This design was run with a modified .lib file in place of the original IHP SG13G2 PDK's. Gate delays, capacitances and power were changed (see the excerpt below), so these are not the results of the original IHP SG13G2. The PDK's .lef, .gds and wire RC files are unchanged.

## src/rtl/tick_arbiter.sv

```systemverilog
// tick_arbiter: round-robin scheduler sharing one tick slot among N requesters.
// Rising edges on req latch pending bits. Pending requesters are granted one at
// a time as one-cycle one-hot ticks, and at least GAP idle cycles follow each tick.
module tick_arbiter #(
    parameter int unsigned N   = 4,
    parameter int unsigned GAP = 2,
    parameter int unsigned CW  = 8
) (
    input  logic         clk,
    input  logic         rst_n,
    input  logic         en,
    input  logic         clr,
    input  logic [N-1:0] req,
    output logic [N-1:0] grant,
    output logic [N-1:0] pending,
    output logic [N-1:0] overrun,
    output logic         busy
);

    localparam int unsigned   PW       = (N > 1) ? $clog2(N) : 1;
    localparam logic [CW-1:0] GAP_LAST = CW'(GAP - 1);

    typedef enum logic [1:0] {
        IDLE = 2'd0,
        TICK = 2'd1,
        HOLD = 2'd2
    } state_t;

    state_t          state;
    state_t          state_nxt;
    logic [N-1:0]    req_prev;
    logic [N-1:0]    rise;
    logic [CW-1:0]   cnt;
    logic [CW-1:0]   cnt_nxt;
    logic [PW-1:0]   rr_ptr;
    logic [PW-1:0]   rr_nxt;
    logic [PW-1:0]   sel_idx;
    logic            sel_found;
    logic            launch;
    logic [N-1:0]    gmask;
    logic [N-1:0]    pending_nxt;
    logic [N-1:0]    overrun_nxt;

    assign rise = req & ~req_prev;
    assign busy = (state != IDLE);

    // Round-robin pick: first pending index at or after rr_ptr, wrapping modulo N
    always_comb begin
        sel_found = 1'b0;
        sel_idx   = '0;
        for (int unsigned k = 0; k < N; k++) begin
            if (!sel_found && pending[(32'(rr_ptr) + k) % N]) begin
                sel_found = 1'b1;
                sel_idx   = PW'((32'(rr_ptr) + k) % N);
            end
        end
    end

    // State register
    always_ff @(posedge clk or negedge rst_n) begin
        if (!rst_n) begin
            state <= IDLE;
        end else begin
            state <= state_nxt;
        end
    end

    // Next-state logic; clr forces IDLE
    always_comb begin
        state_nxt = state;
        case (state)
            IDLE: begin
                if (en && (pending != '0)) state_nxt = TICK;
            end
            TICK: begin
                if (GAP == 0) state_nxt = (en && (pending != '0)) ? TICK : IDLE;
                else          state_nxt = HOLD;
            end
            HOLD: begin
                if (cnt == GAP_LAST) state_nxt = (en && (pending != '0)) ? TICK : IDLE;
            end
            default: state_nxt = IDLE;
        endcase
        if (clr) state_nxt = IDLE;
    end

    // Output/datapath next values; a grant launches on every entry into TICK
    always_comb begin
        launch      = (state_nxt == TICK) && sel_found;
        gmask       = launch ? ({{(N-1){1'b0}}, 1'b1} << sel_idx) : '0;
        pending_nxt = clr ? '0 : ((pending & ~gmask) | rise);
        overrun_nxt = clr ? '0 : (overrun | (rise & pending & ~gmask));
        cnt_nxt     = ((state_nxt == HOLD) && (state == HOLD)) ? cnt + CW'(1) : '0;
        rr_nxt      = rr_ptr;
        if (launch) rr_nxt = (sel_idx == PW'(N - 1)) ? '0 : sel_idx + PW'(1);
    end

    // Registered grant, pending/overrun bits, gap counter, pointer and edge history
    always_ff @(posedge clk or negedge rst_n) begin
        if (!rst_n) begin
            grant    <= '0;
            pending  <= '0;
            overrun  <= '0;
            cnt      <= '0;
            rr_ptr   <= '0;
            req_prev <= '0;
        end else begin
            grant    <= gmask;
            pending  <= pending_nxt;
            overrun  <= overrun_nxt;
            cnt      <= cnt_nxt;
            rr_ptr   <= rr_nxt;
            req_prev <= req;
        end
    end

endmodule

```

## config.mk

```make
export PLATFORM = ihp-sg13g2
export DESIGN_NAME = tick_arbiter
export DESIGN_NICKNAME = d
export VERILOG_FILES = /design/src/rtl/tick_arbiter.sv
export SDC_FILE = /design/constraint.sdc
export NUM_CORES = 1
export LEC_CHECK = 0
export BUFFER_PORTS_ARGS = -buffer_cell sg13g2_buf_2
export CAP_MARGIN = 20
export CELL_PAD_IN_SITES_DETAIL_PLACEMENT = 1
export CELL_PAD_IN_SITES_GLOBAL_PLACEMENT = 2
export CORE_MARGIN = 20
export CORE_UTILIZATION = 39
export CTS_BUF_LIST = sg13g2_buf_4
export DETAILED_ROUTE_END_ITERATION = 10
export GPL_TIMING_DRIVEN = 0
export LIB_FILES = /design/modified/sg13g2_stdcell_typ_1p20V_25C.lib
export PLACE_DENSITY = 0.78
export SYNTH_ARGS = -nofsm -noshare
export SYNTH_HDL_FRONTEND = slang
export SYNTH_SLANG_ARGS = --single-unit
```

## constraint.sdc

```tcl
create_clock -name clk -period 2.05 [get_ports clk]
set_input_delay 0.1025 -clock clk [delete_from_list [all_inputs] [get_ports clk]]
set_output_delay 0.1025 -clock clk [all_outputs]
set_load 0.02 [all_outputs]
```

## ihp-sg13g2_excerpts/config.mk

```make
# From ihp-sg13g2/config.mk (excerpt)
# The design's config.mk overrides what is set with ?=.
export DONT_USE_CELLS += \
sg13g2_lgcp_1 \
sg13g2_sighold \
sg13g2_slgcp_1 \
sg13g2_dfrbp_2
export MIN_ROUTING_LAYER    ?= Metal2
export MAX_ROUTING_LAYER    ?= Metal5
```

## ihp-sg13g2_excerpts/tech.lef

```lef
# From ihp-sg13g2/lef/sg13g2_tech.lef (excerpt)
LAYER Metal2
  TYPE ROUTING ;
  DIRECTION VERTICAL ;
  PITCH 0.48 ;
  WIDTH 0.20 ;
END Metal2
LAYER Metal3
  TYPE ROUTING ;
  DIRECTION HORIZONTAL ;
  PITCH 0.42 ;
  WIDTH 0.20 ;
END Metal3
LAYER Metal4
  TYPE ROUTING ;
  DIRECTION VERTICAL ;
  PITCH 0.48 ;
  WIDTH 0.20 ;
END Metal4
LAYER Metal5
  TYPE ROUTING ;
  DIRECTION HORIZONTAL ;
  PITCH 0.42 ;
  WIDTH 0.20 ;
END Metal5
# From ihp-sg13g2/lef/sg13g2_stdcell.lef (excerpt)
SITE CoreSite
  CLASS CORE ;
  SIZE 0.48 BY 3.78 ;
END CoreSite
```

## ihp-sg13g2_excerpts/setRC.tcl

```tcl
# From ihp-sg13g2/setRC.tcl (excerpt)
# Resistance in kohm and capacitance in pF, per um of wire. Final timing uses extracted values instead.
set_layer_rc -layer Metal2 -resistance 2.53519E-03 -capacitance 1.69121E-04
set_layer_rc -layer Metal3 -resistance 1.54329E-03 -capacitance 1.82832E-04
set_layer_rc -layer Metal4 -resistance 6.31424E-04 -capacitance 1.66454E-04
set_layer_rc -layer Metal5 -resistance 6.84051E-04 -capacitance 8.57431E-05
set_wire_rc -signal -resistance 2.07259E-03 -capacitance 1.73072E-04
set_wire_rc -clock -resistance 2.48603E-03 -capacitance 1.44812E-04
```

## ihp-sg13g2_excerpts/modified/cells.lib

```liberty
/* modified .lib: these are not the original PDK's values */
/* An excerpt, not the whole library; the values are the modified ones that the flow read. It holds,
   for a selection of cell families, the type with the most instances after synthesis. Some cells of
   the worst setup path after synthesis are included. Some of that path's arcs have their delay
   table, with only the index points near the path's slews and loads. Of an arc's conditions, only
   those that set its delay on the path are kept. The other tables are samples, cut to their first
   index points. Everything else is left out. */
/* /design/modified/sg13g2_stdcell_typ_1p20V_25C.lib (modified) */
library (sg13g2_stdcell_typ_1p20V_25C) {
  delay_model : table_lookup;
  capacitive_load_unit (1,pf);
  leakage_power_unit : "1pW";
  time_unit : "1ns";
  voltage_unit : "1V";
  nom_voltage : 1.2;
  power_lut_template (POWER_7x7ds1) {
    variable_1 : input_transition_time;
    variable_2 : total_output_net_capacitance;
  }
  lu_table_template (TIMING_DELAY_7x7ds1) {
    variable_1 : input_net_transition;
    variable_2 : total_output_net_capacitance;
  }
  power_lut_template (passive_POWER_7x1ds1) {
    variable_1 : input_transition_time;
  }
  cell (sg13g2_a221oi_1) {
    area : 14.5152;
    cell_leakage_power : 94.7136;
    pin (Y) {
      direction : "output";
      function : "!((A1*A2)+(B1*B2)+C1)";
      max_capacitance : 0.3;
      timing () {
        related_pin : "A2";
        timing_sense : negative_unate;
        timing_type : combinational;
        when : "(A1 * B1 * !B2 * !C1)";
        cell_rise (TIMING_DELAY_7x7ds1) {
          index_1 ("0.0186, 0.0966");
          index_2 ("0.001, 0.0234");
          values ( \
            "0.192166, 0.515612", \
            "0.241199, 0.566681" \
          );
        }
      }
    }
    pin (A1) {
      direction : "input";
      capacitance : 0.00240291;
    }
    pin (A2) {
      direction : "input";
      capacitance : 0.002432;
    }
    pin (B1) {
      direction : "input";
      capacitance : 0.00236887;
    }
    pin (B2) {
      direction : "input";
      capacitance : 0.00244668;
    }
    pin (C1) {
      direction : "input";
      capacitance : 0.00231328;
    }
  }
  cell (sg13g2_buf_1) {
    area : 7.2576;
    cell_leakage_power : 52.9522;
    pin (X) {
      direction : "output";
      function : "A";
      max_capacitance : 0.3;
      timing () {
        related_pin : "A";
        timing_sense : positive_unate;
        timing_type : combinational;
        cell_rise (TIMING_DELAY_7x7ds1) {
          index_1 ("0.0186, 0.0966");
          index_2 ("0.001, 0.0234, 0.039");
          values ( \
            "0.0501979, 0.116468, 0.16048", \
            "0.083804, 0.15072, 0.194804" \
          );
        }
      }
    }
    pin (A) {
      direction : "input";
      capacitance : 0.00212759;
    }
  }
  cell (sg13g2_dfrbpq_1) {
    area : 48.9888;
    cell_leakage_power : 428.833;
    pin (Q) {
      direction : "output";
      function : "IQ";
      max_capacitance : 0.3;
      timing () {
        related_pin : "CLK";
        timing_sense : non_unate;
        timing_type : rising_edge;
        cell_fall (TIMING_DELAY_7x7ds1) {
          index_1 ("0.0186, 0.0966, 0.174");
          index_2 ("0.0234, 0.039");
          values ( \
            "0.261398, 0.304664", \
            "0.308566, 0.352004", \
            "0.340134, 0.383524" \
          );
        }
      }
    }
    pin (CLK) {
      direction : "input";
      capacitance : 0.00268659;
      internal_power () {
        rise_power (passive_POWER_7x1ds1) {
          index_1 ("0.0186, 0.0966, 0.174");
          values ( \
            "0.00950025, 0.00916803, 0.00919073" \
          );
        }
      }
    }
    pin (D) {
      direction : "input";
      capacitance : 0.00137703;
    }
    pin (RESET_B) {
      direction : "input";
      capacitance : 0.00493406;
    }
    ff (IQ,IQN) {
      clear : "RESET_B'";
      clocked_on : "CLK";
      next_state : "D";
    }
  }
  cell (sg13g2_inv_1) {
    area : 5.4432;
    cell_leakage_power : 28.9815;
    pin (Y) {
      direction : "output";
      function : "!(A)";
      max_capacitance : 0.3;
      timing () {
        related_pin : "A";
        timing_sense : negative_unate;
        timing_type : combinational;
        cell_rise (TIMING_DELAY_7x7ds1) {
          index_1 ("0.0186, 0.0966, 0.174");
          index_2 ("0.001, 0.0234");
          values ( \
            "0.024472, 0.101027", \
            "0.0474017, 0.151581", \
            "0.0588566, 0.191626" \
          );
        }
      }
    }
    pin (A) {
      direction : "input";
      capacitance : 0.00344094;
    }
  }
  cell (sg13g2_mux2_2) {
    area : 19.9584;
    cell_leakage_power : 259.805;
    pin (X) {
      direction : "output";
      function : "(!S*A0)+(S*A1)";
      max_capacitance : 0.6;
      timing () {
        related_pin : "A0";
        timing_sense : positive_unate;
        timing_type : combinational;
        cell_rise (TIMING_DELAY_7x7ds1) {
          index_1 ("0.0186, 0.0966");
          index_2 ("0.001, 0.0468, 0.078");
          values ( \
            "0.0837106, 0.156019, 0.197136", \
            "0.118751, 0.191475, 0.232524" \
          );
        }
      }
    }
    pin (A0) {
      direction : "input";
      capacitance : 0.00238399;
    }
    pin (A1) {
      direction : "input";
      capacitance : 0.00247273;
    }
    pin (S) {
      direction : "input";
      capacitance : 0.00433627;
    }
  }
  cell (sg13g2_nand2b_1) {
    area : 9.072;
    cell_leakage_power : 114.47;
    pin (Y) {
      direction : "output";
      function : "!(!A_N*B)";
      max_capacitance : 0.3;
      timing () {
        related_pin : "A_N";
        timing_sense : positive_unate;
        timing_type : combinational;
        cell_fall (TIMING_DELAY_7x7ds1) {
          index_1 ("0.0966, 0.174, 0.3294");
          index_2 ("0.001, 0.0234");
          values ( \
            "0.148927, 0.300635", \
            "0.180299, 0.332473", \
            "0.223962, 0.377853" \
          );
        }
      }
      internal_power () {
        related_pin : "B";
        rise_power (POWER_7x7ds1) {
          index_1 ("0.0186, 0.0966, 0.174");
          index_2 ("0.001, 0.0234, 0.039");
          values ( \
            "0.00268895, 0.00289047, 0.00285599", \
            "0.00249854, 0.00271686, 0.00274866", \
            "0.00267015, 0.00263745, 0.00268562" \
          );
        }
      }
    }
    pin (A_N) {
      direction : "input";
      capacitance : 0.00186101;
    }
    pin (B) {
      direction : "input";
      capacitance : 0.00251106;
    }
  }
  cell (sg13g2_nor2_1) {
    area : 7.2576;
    cell_leakage_power : 69.6557;
    pin (Y) {
      direction : "output";
      function : "!(A+B)";
      max_capacitance : 0.3;
      internal_power () {
        related_pin : "B";
        rise_power (POWER_7x7ds1) {
          index_1 ("0.0186, 0.0966");
          index_2 ("0.001, 0.0234, 0.039");
          values ( \
            "0.00182498, 0.00216632, 0.00216837", \
            "0.00175682, 0.00195938, 0.0019884" \
          );
        }
      }
    }
    pin (A) {
      direction : "input";
      capacitance : 0.00319271;
    }
    pin (B) {
      direction : "input";
      capacitance : 0.00306501;
    }
  }
  cell (sg13g2_nor2_2) {
    area : 10.8864;
    pin (Y) {
      direction : "output";
      function : "!(A+B)";
      max_capacitance : 0.3;
      timing () {
        related_pin : "B";
        timing_sense : negative_unate;
        timing_type : combinational;
        cell_fall (TIMING_DELAY_7x7ds1) {
          index_1 ("0.3294, 0.6408, 1.263");
          index_2 ("0.001, 0.0234");
          values ( \
            "0.0599722, 0.14885", \
            "0.0750117, 0.200524", \
            "0.0921902, 0.267842" \
          );
        }
      }
    }
    pin (A) {
      direction : "input";
      capacitance : 0.00609349;
    }
    pin (B) {
      direction : "input";
      capacitance : 0.00588454;
    }
  }
  cell (sg13g2_o21ai_1) {
    area : 9.072;
    cell_leakage_power : 54.4552;
    pin (Y) {
      direction : "output";
      function : "!((A1+A2)*B1)";
      max_capacitance : 0.3;
      timing () {
        related_pin : "A2";
        timing_sense : negative_unate;
        timing_type : combinational;
        cell_rise (TIMING_DELAY_7x7ds1) {
          index_1 ("0.0186, 0.0966");
          index_2 ("0.001, 0.0234, 0.039");
          values ( \
            "0.0964983, 0.357001, 0.534164", \
            "0.145031, 0.415787, 0.593531" \
          );
        }
      }
    }
    pin (A1) {
      direction : "input";
      capacitance : 0.0028321;
    }
    pin (A2) {
      direction : "input";
      capacitance : 0.0028061;
    }
    pin (B1) {
      direction : "input";
      capacitance : 0.00269609;
    }
  }
  cell (sg13g2_or2_1) {
    area : 9.072;
    cell_leakage_power : 88.4691;
    pin (X) {
      direction : "output";
      function : "(A+B)";
      max_capacitance : 0.3;
      timing () {
        related_pin : "A";
        timing_sense : positive_unate;
        timing_type : combinational;
        cell_rise (TIMING_DELAY_7x7ds1) {
          index_1 ("0.0186, 0.0966, 0.174");
          index_2 ("0.001, 0.0234");
          values ( \
            "0.082859, 0.179841", \
            "0.13749, 0.235241", \
            "0.172721, 0.27175" \
          );
        }
      }
    }
    pin (A) {
      direction : "input";
      capacitance : 0.00214781;
    }
    pin (B) {
      direction : "input";
      capacitance : 0.00199849;
    }
  }
  cell (sg13g2_xnor2_1) {
    area : 14.5152;
    cell_leakage_power : 120.756;
    pin (Y) {
      direction : "output";
      function : "!(A^B)";
      max_capacitance : 0.3;
      timing () {
        related_pin : "A";
        timing_sense : positive_unate;
        timing_type : combinational;
        when : "B";
        cell_fall (TIMING_DELAY_7x7ds1) {
          index_1 ("0.0186, 0.0966, 0.174");
          index_2 ("0.001, 0.0234");
          values ( \
            "0.091127, 0.214976", \
            "0.13662, 0.260728", \
            "0.166623, 0.291343" \
          );
        }
      }
    }
    pin (A) {
      direction : "input";
      capacitance : 0.00635262;
    }
    pin (B) {
      direction : "input";
      capacitance : 0.00574979;
    }
  }
}
```

The following results are with the modified .lib, not the original.
; Yosys cells after proc, flatten, opt, wreduce, memory -nomap -nowiden
; Cells that the tools add are included.
[totals]
input_bits = 8
word_cells = 69
regBits = 28
[classes]
n_addsub = 5
shift = 1
n_reduce_logical = 12
bitwise = 8
eq_ne = 6
muxes = 26
magnitude_cmp = 4
[op_table]
columns = op, count
row1 = $and 4x4->4, 4
row2 = $mux 2, 8
row3 = $lt 2x3->1 const B, 4
row4 = $mux 4, 3
row5 = $mux 1, 9
row6 = $add 8x1->8 const B, 1
row7 = $bmux 1 s2, 4
row8 = $eq 8x1->1 const B, 1
row9 = $mux 8, 1
row10 = $not 4->4, 2
row11 = $or 4x4->4, 2
row12 = $eq 2x2->1 const B, 3
row13 = $logic_and 1x1->1, 6
row14 = $pmux 2 s3, 1
row15 = $add 2x1->2 const B, 2
row16 = $add 2x2->2 const B, 2
row17 = $eq 2x1->1 const B, 2
row18 = $reduce_bool 4->1, 1
row19 = $shl 1x2->4 const A, 1
row20 = $logic_not 1->1, 3
row21 = $logic_not 2->1, 1
row22 = $reduce_bool 2->1, 1

; Logic depth before layout (Yosys ltp)
[logic_depth]
ltp_word = 18
depth_mapped = 7
mapped_depth_nobuf = 6

; Least setup slack after synthesis
; OpenSTA, ideal clock, no wires.
[synth_timing]
path_kind = flip-flop to flip-flop
startpoint = register pending[3]
endpoint = register rr_ptr[1]
path_slack_ps = 520
setup_ps = 175
period_less_slack_ps = 1530
arrival_time_ps = 1356
stages_incl_launch_ff = 6
cell_sequence = dfrbpq_1 nand2b_1 a221oi_1 nor2_2 xnor2_1 o21ai_1
[synth_via]
elab_chain_len = 14
elab_cells_between_ends = 34
[synth_rtl]
columns = element, line
row1 = from (decl), 15  ; output logic [N-1:0] pending,
row2 = from (signal assigned), 109  ; pending <= pending_nxt;
row3 = $bmux 1 s2, 52  ; if (!sel_found && pending[(32'(rr_ptr) + k) % N]) begin
row4 = $mux 1 (implied by the code), 52
row5 = $mux 1, 52
row6 = $logic_not 1->1, 52
row7 = $logic_and 1x1->1, 52
row8 = $mux 1, 52
row9 = $logic_not 1->1, 52
row10 = $logic_and 1x1->1, 52
row11 = $mux 1, 52
row12 = $logic_not 1->1, 52
row13 = $logic_and 1x1->1, 52
row14 = $mux 2, 52
row15 = $add 2x1->2 / $eq 2x2->1 (equally long branches), 95  ; if (launch) rr_nxt = (sel_idx == PW'(N - 1)) ? '0 : sel_idx + PW'(1);
row16 = $mux 2, 95
row17 = to (signal assigned), 112  ; rr_ptr <= rr_nxt;
row18 = to (decl), 35  ; logic [PW-1:0] rr_ptr;
; Parallel ways exist; a longest one is shown, timed or not. The select of a mux whose other input is x is not followed.
; A chain may end at the register's enable or synchronous reset.

; Worst setup path in the final report
; Same ends and word-level chain as after synthesis.

; Cells and area after synthesis, for the excerpt's cell types
[synth_cells_by_type]
columns = cell_type, count, total_area_um2
row1 = dfrbpq_1, 28, 1371.7
row2 = nand2b_1, 15, 136.1
row3 = nor2_1, 14, 101.6
row4 = o21ai_1, 11, 99.8
row5 = inv_1, 7, 38.1
row6 = xnor2_1, 4, 58.1
row7 = or2_1, 2, 18.1
row8 = buf_1, 2, 14.5
row9 = mux2_2, 1, 20.0
row10 = a221oi_1, 1, 14.5
row11 = nor2_2, 1, 10.9
row12 = types not in the excerpt (13), 33, 415.5
row13 = all cells, 119, 2298.8

; Cell delays on the worst setup path before layout
; OpenSTA, ideal clock, no wires.
[synth_launch]
path_kind = flip-flop to flip-flop
launch_clk_at_ns = 0.0000
[synth_path_arcs]
columns = cell_type, pins, edge_in_out, input_transition_ns, load_cap_pF, cell_delay_ns
row1 = dfrbpq_1, CLK->Q, rise->fall, 0.0000, 0.0365, 0.2864
row2 = nand2b_1, A_N->Y, fall->fall, 0.1470, 0.0024, 0.1788
row3 = a221oi_1, A2->Y, fall->rise, 0.0554, 0.0180, 0.4616
row4 = nor2_2, B->Y, rise->fall, 0.4707, 0.0184, 0.1487
row5 = xnor2_1, A->Y, fall->fall, 0.1162, 0.0026, 0.1534
row6 = o21ai_1, A2->Y, fall->rise, 0.0600, 0.0014, 0.1266
[synth_path_end]
arrival_time_ns = 1.3556
t_required_ns = 1.8752
path_slack_ns = 0.5196

The following results are with the modified .lib, not the original.
==> metrics list <==
- Outcome: completed
- Clock skew on the completed layout was measured at 5.25 ps.
- The final critical path takes up 83.0% of the cycle.
- The number of global-route vias before repair was 987.
* Kind of start point of the critical path: flop
* Worst IR Drop VDD: 0.00270 V
- Residual DRC count: 0
- Post-DRT Antenna Nets: 0
* Total number of clock tree sinks: 28
* Design Area, Final: 0.00268 sq mm
* Initial DRC Count: 24
- Number of vias per cell: 5.85
- Based on the critical path, the design can be clocked at up to 588 MHz.
- The floorplan step set the die width to 117 microns.
- For the finished layout, the period the worst path requires is 1700 ps.
- Largest net degree at the start of global routing: 9
- The mapped netlist covers 0.00230 sq mm.
- # resized after CTS: 0
- Number of warnings printed during yosys synthesis: 1
* Number of hold buffers added after CTS: 1
- Setup violations remaining at the end of the flow were counted as 0.
- The HPWL after detailed placement is 3160 microns.
- In the final timing run, aggregate negative setup slack is 0 ps.
- OpenSTA, run right after detailed placement, puts the worst setup slack at 356 ps.
* Post-synthesis net count: 127
* Fraction of final layout cells with drive strength greater than 1: 21.8%
* Routed length on Metal2: 2430 microns
- Ant diodes: 0
- The region available for standard cell placement spans 0.00548 sq mm.
- Worst min path class: in2reg
- In this run the tightest slew margin relative to its limit is 78.3%.
- The analysis attributes to cell leakage a power of 147 nW.
* Worst path cell trace: nand2b_1 -> a221oi_1 -> nor2_2 -> xnor2_1 -> o21ai_1
* Clock latency at the later pin of the worst-skew pair: 200 ps
- Post-synthesis register bit count: 28
- DR pass1 iterations: 4
* Tapcells inserted: 0
* Endpoint arrival time on the critical path: 1710 ps
* Boundary pin count: 21
- The largest single stage delay on the critical path is 540 ps.
- Part of the power in the clock network: 18.6%
* GR Overflow Total: 0
- Setup slack of the critical path after layout: 349 ps
* Layout Nets: 166
- Required time at the worst-slack endpoint: 2060 ps
- Total routed wirelength: 4040 microns
* Final weighted congestion in routability-driven placement: 0.488
- Max-cap violations in this run came to 0.
- The critical path is of the reg2reg type.
* Via total after detailed routing: 913
- Summed over all nets, wire length on Metal3 after detailed routing comes to 1590 microns.
- Critical path buffer and inverter count: 0
- In this run switching power makes up 18.9% of total power.
- For this design, the slowest cell found on the critical path is a221oi_1.
* Syn Inst Count: 119
* CTS clock-pin slew for the worst setup and hold paths: 50 ps
- TritonCTS clock tree: done
- Wire segments on Metal4 add up to 29 microns in the final route.
* Area growth, synth to finish: 16.4%
* Sequential cell fraction of total power: 67.2%
- The max-fanout violation count was 0.
- The floorplan has 19 rows.
- Number of pins exceeding their max-slew limit in the final report: 0
* Design internal power: 0.000842 W
- Initial antenna violation count: 0
- Part of the power in combinational logic: 14.2%
- Power consumption: 0.00104 W
* Global router's overall resource usage: 4.25%
* Postcts setup bufs: 0
* Number of failing hold endpoints at the final stage: 0
- The clock passes through at most 2 buffers.
- Category of the worst setup path capture point: flop
- Clk root buf: buf_4
- Placed standard-cell area: 0.00254 sq mm
- Slew @ Worst Pin: 544 ps
- In this run the mean area of a mapped cell was 19.3 sq um.
- Maximum level of the CTS H-tree: 2
- Number of library cell types mapped by synthesis: 24
* Unrepaired setup endpoints after global routing: false
- The initial utilization of the core area, before any placement, comes to 41.9%.
- Switching component of the power: 0.000197 W
- After detailed routing, the average wire length per cell comes to 25.9 microns.
- Critical path peak fanout: 8
- Cells fill 48.8% of the core in the end.
- Pwr/cell area: 388 mW/mm^2
- Broken down by cell family, the worst path's largest delay share belongs to compound AO/OA/AOI/OAI gates.
- The die is 117 microns tall.
* Wire length of the first global-routing pass: 6370 microns
- Total CTS buffers: 5
- The share of the Yosys chip area taken by registers is 59.7%.
- The die covers 0.0136 sq mm.
- The worst register-to-register path has a setup slack of 350 ps.
* Port Buffer Count: 20
==> worst reg2reg max path: stages, from the launching register on <==
cell      delay [ps]
dfrbpq_1         300
nand2b_1         180
a221oi_1         540
nor2_2           170
xnor2_1          170
o21ai_1          160
==> metrics by stage <==
| stage | hold slack (ps) | instances |
|---|---|---|
| after floorplan | 143 | 119 |
| after global placement | 210 | 139 |
| after detailed placement | 211 | 147 |
| after CTS | 0.928 | 153 |
| after global routing | 215 | 156 |
| final | 203 | 156 |
==> routing by layer <==
metal   up-vias  track usage (%)  part of all wire, %
Metal1      496                -                    -
Metal2      407             11.9                   60
Metal3       10             5.90                   39
Metal4        0                0                 0.72
Metal5        -                0                    0
==> power groups by stage <==
stage               Combinational [W]  Sequential (W)  Clock [W]
floorplan                   0.0000954        0.000705          0
global placement             0.000136        0.000703          0
detailed placement           0.000144        0.000706          0
CTS                          0.000146        0.000698   0.000201
global route                 0.000159        0.000701   0.000218
finish                       0.000148        0.000698   0.000193
==> worst paths after layout <==
| check | from | end | cells after the start |
|---|---|---|---|
| setup reg to reg | pending[3] | rr_ptr[1] | 5 |
| min in group asynchronous | rst_n | state[1] | 3 |
| hold reg to reg | cnt[0] | cnt[0] | 1 |
| setup / recovery | pending[3] | rr_ptr[1] | 5 |
| max in group asynchronous | rst_n | overrun[1] | 3 |
| hold / removal | clr | pending[3] | 3 |
==> registers in the layout, summed over array words and instances (netlist names) <==
name,count
cnt,8
grant,4
state,2
overrun,4
rr_ptr,2
req_prev,4
pending,4
==> area by class of cell <==
class / instances / area (sq um)
plain buffers: 3 / 29.0
clock buffers: 5 / 72.6
fillers: 364 / 2810
inverters: 7 / 38.1
multi-input cells: 81 / 860
flip-flops and latches: 28 / 1370
repair buffers: 32 / 305
==> Yosys cell counts, drive strengths merged <==
library cell  count  area (sq um)
or4               1          16.3
nand3b            5          63.5
or2               2          18.1
nand3             4          36.3
xor2              4          58.1
buf               3          29.0
nor4              3          65.3
a21o              1          12.7
a21oi             1          9.07
o21ai            11          99.8
nor3              2          32.7
mux2              2          38.1
a221oi            1          14.5
nand2b           15           136
inv               7          38.1
dfrbpq           28          1370
nor2             15           112
nand4             2          21.8
nand2             3          21.8
xnor2             4          58.1
nor2b             5          45.4
==> kinds of logic after synthesis <==
group,count (synthesis),synth area share [%]
AO/OA/AOI/OAI,14,5.92
XOR/XNOR,8,5.05
buffers and inverters,10,2.92
flip-flops,28,59.7
multiplexers,2,1.66
AND/OR/NAND/NOR,57,24.8
==> cells in the final DEF (no fill, tap or decap), drive strengths merged, types with 4 or more instances in the layout <==
cell type	netlist	layout
xnor2	4	4
nand3	4	4
inv	7	7
dfrbpq	28	28
o21ai	11	11
xor2	4	4
buf	3	36
nand2b	15	15
nor2	15	15
nor2b	5	5
nand3b	5	5
dlygate4sd3	0	4
No activity file was read; power rests on OpenSTA's default activity.
